## src/rtl/writeback_regfile_if.sv

```systemverilog
// Write-back stage bus: the incoming beat, the decode reservation port, the read ports and the
// retirement/status outputs of writeback_regfile.
interface writeback_regfile_if #(
  parameter int unsigned DATA_W = 64,
  parameter int unsigned NREGS  = 16,
  parameter int unsigned RIP_W  = 32,
  parameter int unsigned NRD    = 2
);
  localparam int unsigned REG_W = $clog2(NREGS);

  logic                    wb_valid;
  logic                    wb_ready;
  logic [RIP_W-1:0]        wb_rip;
  logic [REG_W-1:0]        wb_dest;
  logic                    wb_dest_valid;
  logic [DATA_W-1:0]       wb_result;
  logic [REG_W-1:0]        wb_dest2;
  logic                    wb_dest2_valid;
  logic [DATA_W-1:0]       wb_result2;
  logic                    wb_kill;
  logic                    rsv_valid;
  logic [REG_W-1:0]        rsv_reg;
  logic [NRD*REG_W-1:0]    rd_addr;
  logic [NRD*DATA_W-1:0]   rd_data;
  logic [NREGS-1:0]        busy_map;
  logic                    retire_valid;
  logic [RIP_W-1:0]        retire_rip;
  logic [31:0]             retire_count;
  logic                    halted;

  // Upstream side: ALU/memory stage, decode and register readers.
  modport master (
    output wb_valid, wb_rip, wb_dest, wb_dest_valid, wb_result,
    output wb_dest2, wb_dest2_valid, wb_result2, wb_kill,
    output rsv_valid, rsv_reg, rd_addr,
    input  wb_ready, rd_data, busy_map, retire_valid, retire_rip, retire_count, halted
  );

  // Write-back stage side.
  modport slave (
    input  wb_valid, wb_rip, wb_dest, wb_dest_valid, wb_result,
    input  wb_dest2, wb_dest2_valid, wb_result2, wb_kill,
    input  rsv_valid, rsv_reg, rd_addr,
    output wb_ready, rd_data, busy_map, retire_valid, retire_rip, retire_count, halted
  );
endinterface

```

## src/rtl/writeback_regfile.sv

```systemverilog
// Write-back stage: owns the architectural register file and the busy scoreboard, retires one
// beat per cycle and halts after a kill beat. Define WB_BYPASS_EN to forward the beat being
// accepted this cycle onto the read ports.
module writeback_regfile #(
  parameter int unsigned DATA_W = 64,
  parameter int unsigned NREGS  = 16,
  parameter int unsigned RIP_W  = 32,
  parameter int unsigned NRD    = 2
) (
  input logic            clk,
  input logic            reset,
  writeback_regfile_if.slave wb_io
);
  localparam int unsigned REG_W = $clog2(NREGS);

  typedef enum logic [0:0] {StRun, StHalted} state_e;

  state_e              state_q, state_d;
  logic                ready, halted;
  logic                accept, wb_write, rsv_set;
  logic [DATA_W-1:0]   rf_q [NREGS];
  logic [DATA_W-1:0]   rf_d [NREGS];
  logic [NREGS-1:0]    busy_q, busy_d;
  logic                retire_valid_q, retire_valid_d;
  logic [RIP_W-1:0]    retire_rip_q, retire_rip_d;
  logic [31:0]         retire_count_q, retire_count_d;
  logic [REG_W-1:0]    rd_idx;
  logic [NRD*DATA_W-1:0] rd_data;

  // Reset discards any beat or reservation presented in the same cycle.
  assign accept   = wb_io.wb_valid & ready & ~reset;
  assign wb_write = accept & ~wb_io.wb_kill;
  assign rsv_set  = wb_io.rsv_valid & (state_q == StRun) & ~reset;

  // State register.
  always_ff @(posedge clk) begin
    if (reset) state_q <= StRun;
    else       state_q <= state_d;
  end

  // Next state: an accepted kill beat halts until reset.
  always_comb begin
    state_d = state_q;
    unique case (state_q)
      StRun:    if (accept && wb_io.wb_kill) state_d = StHalted;
      StHalted: state_d = StHalted;
      default:  state_d = StRun;
    endcase
  end

  // FSM outputs; ready is forced high while reset is asserted.
  always_comb begin
    ready  = reset | (state_q == StRun);
    halted = (state_q == StHalted);
  end

  // Register file and scoreboard next state; primary write and reservation set are applied last.
  always_comb begin
    rf_d   = rf_q;
    busy_d = busy_q;
    if (wb_write) begin
      if (wb_io.wb_dest2_valid) begin
        rf_d[wb_io.wb_dest2]   = wb_io.wb_result2;
        busy_d[wb_io.wb_dest2] = 1'b0;
      end
      if (wb_io.wb_dest_valid) begin
        rf_d[wb_io.wb_dest]   = wb_io.wb_result;
        busy_d[wb_io.wb_dest] = 1'b0;
      end
    end
    if (rsv_set) busy_d[wb_io.rsv_reg] = 1'b1;
  end

  // Register file and scoreboard storage.
  always_ff @(posedge clk) begin
    if (reset) begin
      for (int i = 0; i < int'(NREGS); i++) rf_q[i] <= '0;
      busy_q <= '0;
    end else begin
      rf_q   <= rf_d;
      busy_q <= busy_d;
    end
  end

  // Retirement next state: pulse per accepted beat, rip held between pulses.
  always_comb begin
    retire_valid_d = accept;
    retire_rip_d   = accept ? wb_io.wb_rip : retire_rip_q;
    retire_count_d = retire_count_q + 32'(accept);
  end

  // Retirement registers.
  always_ff @(posedge clk) begin
    if (reset) begin
      retire_valid_q <= 1'b0;
      retire_rip_q   <= '0;
      retire_count_q <= '0;
    end else begin
      retire_valid_q <= retire_valid_d;
      retire_rip_q   <= retire_rip_d;
      retire_count_q <= retire_count_d;
    end
  end

  // Combinational read ports, optionally forwarding the beat being written this cycle.
  always_comb begin
    rd_data = '0;
    rd_idx  = '0;
    for (int i = 0; i < int'(NRD); i++) begin
      rd_idx = wb_io.rd_addr[i*REG_W +: REG_W];
      rd_data[i*DATA_W +: DATA_W] = rf_q[rd_idx];
`ifdef WB_BYPASS_EN
      if (wb_write && wb_io.wb_dest2_valid && (rd_idx == wb_io.wb_dest2)) begin
        rd_data[i*DATA_W +: DATA_W] = wb_io.wb_result2;
      end
      if (wb_write && wb_io.wb_dest_valid && (rd_idx == wb_io.wb_dest)) begin
        rd_data[i*DATA_W +: DATA_W] = wb_io.wb_result;
      end
`else
      rd_data[i*DATA_W +: DATA_W] = rf_q[rd_idx];
`endif
    end
  end

  assign wb_io.wb_ready     = ready;
  assign wb_io.halted       = halted;
  assign wb_io.rd_data      = rd_data;
  assign wb_io.busy_map     = busy_q;
  assign wb_io.retire_valid = retire_valid_q;
  assign wb_io.retire_rip   = retire_rip_q;
  assign wb_io.retire_count = retire_count_q;

endmodule

```

## src/flat_wrapper.sv

```systemverilog
// flat-port wrapper written by rule: the top's interface ports become plain ports
module writeback_regfile_flat 
#(
  parameter int unsigned DATA_W = 64,
  parameter int unsigned NREGS  = 16,
  parameter int unsigned RIP_W  = 32,
  parameter int unsigned NRD    = 2
)
  (clk, reset, wb_io_wb_valid, wb_io_wb_rip, wb_io_wb_dest, wb_io_wb_dest_valid, wb_io_wb_result, wb_io_wb_dest2, wb_io_wb_dest2_valid, wb_io_wb_result2, wb_io_wb_kill, wb_io_rsv_valid, wb_io_rsv_reg, wb_io_rd_addr, wb_io_wb_ready, wb_io_rd_data, wb_io_busy_map, wb_io_retire_valid, wb_io_retire_rip, wb_io_retire_count, wb_io_halted);
  writeback_regfile_if #(.DATA_W(DATA_W), .NREGS(NREGS), .RIP_W(RIP_W), .NRD(NRD)) wb_io_i ();
  input logic clk;
  input logic reset;
  input wire logic [$bits(wb_io_i.wb_valid)-1:0] wb_io_wb_valid;
  input wire logic [$bits(wb_io_i.wb_rip)-1:0] wb_io_wb_rip;
  input wire logic [$bits(wb_io_i.wb_dest)-1:0] wb_io_wb_dest;
  input wire logic [$bits(wb_io_i.wb_dest_valid)-1:0] wb_io_wb_dest_valid;
  input wire logic [$bits(wb_io_i.wb_result)-1:0] wb_io_wb_result;
  input wire logic [$bits(wb_io_i.wb_dest2)-1:0] wb_io_wb_dest2;
  input wire logic [$bits(wb_io_i.wb_dest2_valid)-1:0] wb_io_wb_dest2_valid;
  input wire logic [$bits(wb_io_i.wb_result2)-1:0] wb_io_wb_result2;
  input wire logic [$bits(wb_io_i.wb_kill)-1:0] wb_io_wb_kill;
  input wire logic [$bits(wb_io_i.rsv_valid)-1:0] wb_io_rsv_valid;
  input wire logic [$bits(wb_io_i.rsv_reg)-1:0] wb_io_rsv_reg;
  input wire logic [$bits(wb_io_i.rd_addr)-1:0] wb_io_rd_addr;
  output wire logic [$bits(wb_io_i.wb_ready)-1:0] wb_io_wb_ready;
  output wire logic [$bits(wb_io_i.rd_data)-1:0] wb_io_rd_data;
  output wire logic [$bits(wb_io_i.busy_map)-1:0] wb_io_busy_map;
  output wire logic [$bits(wb_io_i.retire_valid)-1:0] wb_io_retire_valid;
  output wire logic [$bits(wb_io_i.retire_rip)-1:0] wb_io_retire_rip;
  output wire logic [$bits(wb_io_i.retire_count)-1:0] wb_io_retire_count;
  output wire logic [$bits(wb_io_i.halted)-1:0] wb_io_halted;
  assign wb_io_i.wb_valid = wb_io_wb_valid;
  assign wb_io_i.wb_rip = wb_io_wb_rip;
  assign wb_io_i.wb_dest = wb_io_wb_dest;
  assign wb_io_i.wb_dest_valid = wb_io_wb_dest_valid;
  assign wb_io_i.wb_result = wb_io_wb_result;
  assign wb_io_i.wb_dest2 = wb_io_wb_dest2;
  assign wb_io_i.wb_dest2_valid = wb_io_wb_dest2_valid;
  assign wb_io_i.wb_result2 = wb_io_wb_result2;
  assign wb_io_i.wb_kill = wb_io_wb_kill;
  assign wb_io_i.rsv_valid = wb_io_rsv_valid;
  assign wb_io_i.rsv_reg = wb_io_rsv_reg;
  assign wb_io_i.rd_addr = wb_io_rd_addr;
  assign wb_io_wb_ready = wb_io_i.wb_ready;
  assign wb_io_rd_data = wb_io_i.rd_data;
  assign wb_io_busy_map = wb_io_i.busy_map;
  assign wb_io_retire_valid = wb_io_i.retire_valid;
  assign wb_io_retire_rip = wb_io_i.retire_rip;
  assign wb_io_retire_count = wb_io_i.retire_count;
  assign wb_io_halted = wb_io_i.halted;
  writeback_regfile #(.DATA_W(DATA_W), .NREGS(NREGS), .RIP_W(RIP_W), .NRD(NRD)) u_core (.clk(clk), .reset(reset), .wb_io(wb_io_i));
endmodule
```

## config.mk

```make
export PLATFORM = asap7
export DESIGN_NAME = writeback_regfile_flat
export DESIGN_NICKNAME = d
export VERILOG_FILES = /design/src/rtl/writeback_regfile_if.sv /design/src/rtl/writeback_regfile.sv /design/src/flat_wrapper.sv
export SDC_FILE = /design/constraint.sdc
export NUM_CORES = 2
export LEC_CHECK = 0
export BUFFER_PORTS_ARGS = -buffer_cell BUFx2_ASAP7_75t_R
export CORE_ASPECT_RATIO = 1.75
export CORE_MARGIN = 0.75
export CORE_UTILIZATION = 40
export CORNER = TC
export CTS_CLUSTER_SIZE = 28
export DETAILED_ROUTE_END_ITERATION = 8
export REMOVE_ABC_BUFFERS = 1
export SLEW_MARGIN = 20
export SYNTH_ARGS = -nofsm -noshare
export SYNTH_HDL_FRONTEND = slang
export SYNTH_SLANG_ARGS = --single-unit
```

## constraint.sdc

```tcl
# times in ps, capacitances in fF
create_clock -name clk -period 400 [get_ports clk]
set_clock_uncertainty 15 [all_clocks]
set_input_delay 40 -clock clk [delete_from_list [all_inputs] [get_ports clk]]
set_output_delay 40 -clock clk [all_outputs]
set_load 2 [all_outputs]
```

# After elaboration in Yosys (flattened, before gate mapping)
# Cells that the tools add are included.
[word_totals]
output_inout_bits = 211
inputBits = 187
register_bits = 1106
elab_cells = 86
[classes]
muxes = 28
reduce_logical = 6
addsub = 1
n_lt_le_gt_ge = 12
bitwise_logic = 18
[ops]
columns = ["cell", "n"]
rows = [
  ["$mux 1024", 3],
  ["$bwmux 1024", 2],
  ["$bmux 64 s4", 2],
  ["$demux 64 s4", 2],
  ["$mux 64", 6],
  ["$mux 16", 5],
  ["$add 32x1->32", 1],
  ["$and 16x16->16", 2],
  ["$not 16->16", 2],
  ["$ge 5x5->1 const B", 4],
  ["$not 4->5", 4],
  ["$or 16x16->16", 1],
  ["$lt 4x5->1 const B", 3],
  ["$demux 1 s4", 3],
  ["$ge 4x1->1 const B", 3],
  ["$lt 5x1->1 const B", 2],
  ["$logic_and 1x1->1", 6],
  ["$and 1x1->1", 5],
  ["$mux 1", 4],
  ["$not 1->1", 3],
  ["$pmux 1 s2", 1],
  ["$or 1x1->1", 1],
]

# Longest topological paths before layout
[logic_depth]
ltp_word = 13
depth_mapped = 9
depth_no_buf = 6

# Worst setup path after synthesis
# OpenSTA, ideal clock, no wires.
[synth_path]
path_type = "input -> output"
from = "input wb_io_rd_addr[4]"
to = "output wb_io_rd_data[117]"
n_path_buf = 4
path_slack_ps = 89.7
required_time_ps = 345.0
t_arrival_ps = 255.3
cell_stages = 8
cell_sequence = "BUFx2 > BUFx3 > BUFx3 > BUFx2 > OA211x2 > OR3x1 > AND3x1 > AO21x1"
[synth_via]
elab_chain_len = 4
[synth_rtl]
columns = ["element", "line_no", "rtl"]
rows = [
  ["start, declared", "flat_wrapper.sv:24", "input wire logic [$bits(wb_io_i.rd_addr)-1:0] wb_io_rd_addr;"],
  ["$not 4->5", "--", ""],
  ["$bmux 64 s4", "--", ""],
  ["$mux 64 (not written as such) (2 in a row)", "writeback_regfile.sv:120", "rd_data[i*DATA_W +: DATA_W] = rf_q[rd_idx];"],
  ["end, declared", "flat_wrapper.sv:26", "output wire logic [$bits(wb_io_i.rd_data)-1:0] wb_io_rd_data;"],
]
# Every way passes these cells. The select of a mux whose other input is x is not followed.

# Final worst setup path
[layout_path]
from = "input wb_io_rd_addr[4]"
to = "output wb_io_rd_data[112]"
# The elaborated chain is that of the path after synthesis.

==> flow_summary.ini <==
[status]
status = finished clean

[placement]
dpl.cell_count = 8940
hpwl_um = 22400
place.gp.congestion = 0.593
post_dp_cell_area_mm2 = 0.00103
portBuffers = 397

[timing]
finalSetupViolCount = 0
max_freq_ghz = 2.50
slew_headroom_pct = 22.1
finalCriticalPeriod_ps = 400
hold_viol_final = 0
fin_crit_sh_pct = 99.9
worst_pin_slew_ps = 249
rsz0062_at_grt = true
drv_slew = 0

[cells_and_area]
n_antenna_cell = 0
multi_input_area_um2 = 564
fin_cells = 9737
nets = 9262
fin_area_mm2 = 0.00111
layout-drive-gt1-share_pct = 30.1
syn_to_final_growth_pct = 8.60
ff_latch_area_um2 = 323
fillers = 13000

[global_route]
grt_overflow = 0
grtUsageTotal_pct = 17.1
grt_max_degree = 143
grt_pass1_wl_um = 56500
first_global_vias = 86700

[min_path]
whs_path_depth = 5
whs_endpoint = u_core.rf_q[631]
hp-class = in2reg
hold_start = wb_io_wb_result[55]

[power]
clockPowerShare_pct = 36.9
switching_power_mw = 2.19
combPwrFrac_pct = 19.9
switching_share_pct = 28.4
p_leak_nw = 1020
ir_drop_mv = 4.58
p_int_mw = 5.54
seq_power_share_pct = 43.2
p_per_area_mw_per_mm2 = 6950

[cts]
clk_path_buf_depth = 3
cts_tree = built
insertion_delay_ps = 110
numCtsBuffers = 56
cts_num_sinks = 1106
path_clk_slew_ps = 17
cts_max_level = 2
cts_root_buf = BUFx16f

[yosys]
synth.ff_latch_count = 1106
yosysSeqAreaShare_pct = 31.5
synth_cells = 8784
ys_warn_count = 1
ys_top_cells_by_area = DFFHQNx1 31%, AO32x1 23%, OA211x2 10%
synth_top_area_cell = DFFHQNx1
synthArstFlopShare_pct = 0
syn_area_per_cell_um2 = 0.117
synth_top_area_share_pct = 31.5
yosysUniqueCellTypes = 36
synth_top_flop_cell = DFFHQNx1
synth_area_mm2 = 0.00103

[flow_run]
maxCapViolCount = 0

[critical_path]
cp_data_required_time_ps = 345
end_kind = output pin
r2r_start = u_core.wb_io.halted
crit_chain = BUFx8 > BUFx10 > BUFx3 > NAND2x1 > OA211x2 > OR3x1 > AND3x1 > AO21x1 > BUFx2
r2r_slack_ps = 11
reg2reg_depth = 6
worstSetupPathType = in2out
r2r-end = u_core.rf_q[34]
crit_arrival_ps = 345
startpoint_type = primary input
crit_path_top_delay_cell = BUFx3
cp_max_fo = 27
cpLargestDelayFamily = buffers and inverters
slowest_delay_ps = 43
cp_num_buf_inv = 4

[routing]
dr.pass1.iters = 6
ant_nets = 0
drcViolationCount = 0
wl_per_cell_um = 4.25
vias_per_cell = 10.5
drt_iter0_drc = 4430
vias = 103000
totalWireLength_um = 41400

[floorplanning]
die_h_um = 68.5
start_util_pct = 40.2
die_width_um = 39.8
core.rowCount = 247
core_mm2 = 0.00255
ios = 398
dieArea_mm2 = 0.00272
==> state kept, by name (all words and copies together), names as in the netlist <==
name                       flops
u_core.wb_io.halted            1
u_core.wb_io.retire_valid      1
u_core.rf_q                 1024
u_core.wb_io.retire_count     32
u_core.wb_io.busy_map         16
u_core.wb_io.retire_rip       32
==> worst register-to-register path, stage by stage (launching register included) <==
cell and delay (ps):
DFFHQNx1 69, AND4x2 59, BUFx4f 55, OAI21x1 52, BUFx6f 38, AO32x1 64, BUFx2 20
==> worst max path at each step <==
stage	start	endpoint	slack, ps	cells past startpoint
floorplan	wb_io_wb_kill	u_core.rf_q[24]	-2342	4
global placement	wb_io_rd_addr[1]	wb_io_rd_data[8]	-21	8
detailed placement	wb_io_rd_addr[1]	wb_io_rd_data[51]	-24	8
CTS	wb_io_rd_addr[1]	wb_io_rd_data[63]	-6	7
global route	wb_io_rd_addr[5]	wb_io_rd_data[117]	-0.6	8
finish	wb_io_rd_addr[4]	wb_io_rd_data[112]	0.5	9
==> cells in the mapped netlist, types with 2 or more instances <==
cell	n
OR3x1	308
INVx3	2
AND3x2	2
AOI221x1	25
INVx2	4
OA211x2	896
OAI22x1	40
DFFHQNx1	1106
BUFx2	1173
BUFx6f	4
OR2x2	12
AND4x2	2
NOR2x1	152
OR4x1	32
AND4x1	14
OA21x2	178
AND3x1	148
OR5x1	8
AOI21x1	4
AO21x1	523
BUFx3	44
XNOR2x2	18
NAND2x2	2
AND2x2	42
OAI21x1	8
AND5x1	15
AO32x1	1999
NAND2x1	907
NOR2x2	8
INVx1	1102
==> power by group through the flow <==
stage                     sequential (mW)  combinational [mW]  clock (mW)
after floorplan                      3.46               0.690           0
after global placement               3.46                1.35           0
after detailed placement             3.46                1.36           0
after CTS                            3.35                1.48        2.85
after global routing                 3.34                1.56        2.94
final                                3.34                1.54        2.86
==> routing by layer <==
metal / routed length, um / share of wire [%] / GRT usage [%] / vias to the layer above
M4: 7090 / 17 / 5.59 / 1591
M7: 66 / 0.16 / 0.229 / -
M1: - / - / - / 33900
M5: 2160 / 5.2 / 5.57 / 48
M3: 20500 / 49 / 36.1 / 12200
M2: 11600 / 28 / 35.8 / 54700
M6: 30 / 0.072 / 0.0436 / 22
==> cells by family (layout without fill, tap and decap cells) <==
logic type                Yosys count  count (layout)  synth area share (%)
AOI/OAI and AO/OA                3675            3675                  40.4
buffers and inverters            2330            2665                  13.5
and+or+nand+nor                  1655            1655                  14.3
DFF                              1106            1106                  31.5
xor gates and xnor gates           18              18                 0.282
==> layout make-up <==
cell class,instances,area share (%)
Tap cell,618,1.62
Sequential cell,1106,29.0
Timing Repair Buffer,1454,11.6
Clock inverter,12,0.123
Inverter,1108,4.40
Timing Repair inverter,1,0.00786
Multi-Input combinational cell,5348,50.7
Clock buffer,90,2.61
==> through the flow <==
step	hold WS, ps	setup TNS [ps]	setup slack [ps]	power [mW]	util (%)
6_report	10.6	0	0.500	7.74	43.7
3_5_place_dp	50.5	-719	-23.7	4.82	40.3
2_1_floorplan	19.7	-2381760	-2342	4.15	-
5_1_grt	8.98	-0.643	-0.643	7.84	43.7
3_3_place_gp	49.7	-542	-21.0	4.82	40.3
4_1_cts	0.139	-74.7	-5.64	7.67	43.4
==> placed cells by master (no fill, tap or decap), types with 15 or more instances in the layout <==
cell,count
XNOR2x2,18
BUFx3,189
NAND2x1,907
AOI221x1,25
AND3x1,148
OA211x2,896
BUFx6f,176
AND2x2,42
BUFx2,1054
BUFx4f,15
OR4x1,32
DFFHQNx1,1106
OAI22x1,40
INVx1,1095
OR3x1,308
BUFx10,28
NOR2x1,152
AO21x1,509
AO32x1,1999
AND5x1,15
OA21x2,178
BUFx24,60
==> repair_timing <==
item | CTS | global route
setup endpoints to repair | 73 | 92
pin swaps | 0 | 3
hold buffers | 666 | 0
gates resized for setup | 32 | 38
setup buffers | 2 | 16
gates cloned | 0 | 7
hold endpoints to repair | 1081 | 0
Power figures use the tool's default switching activity.
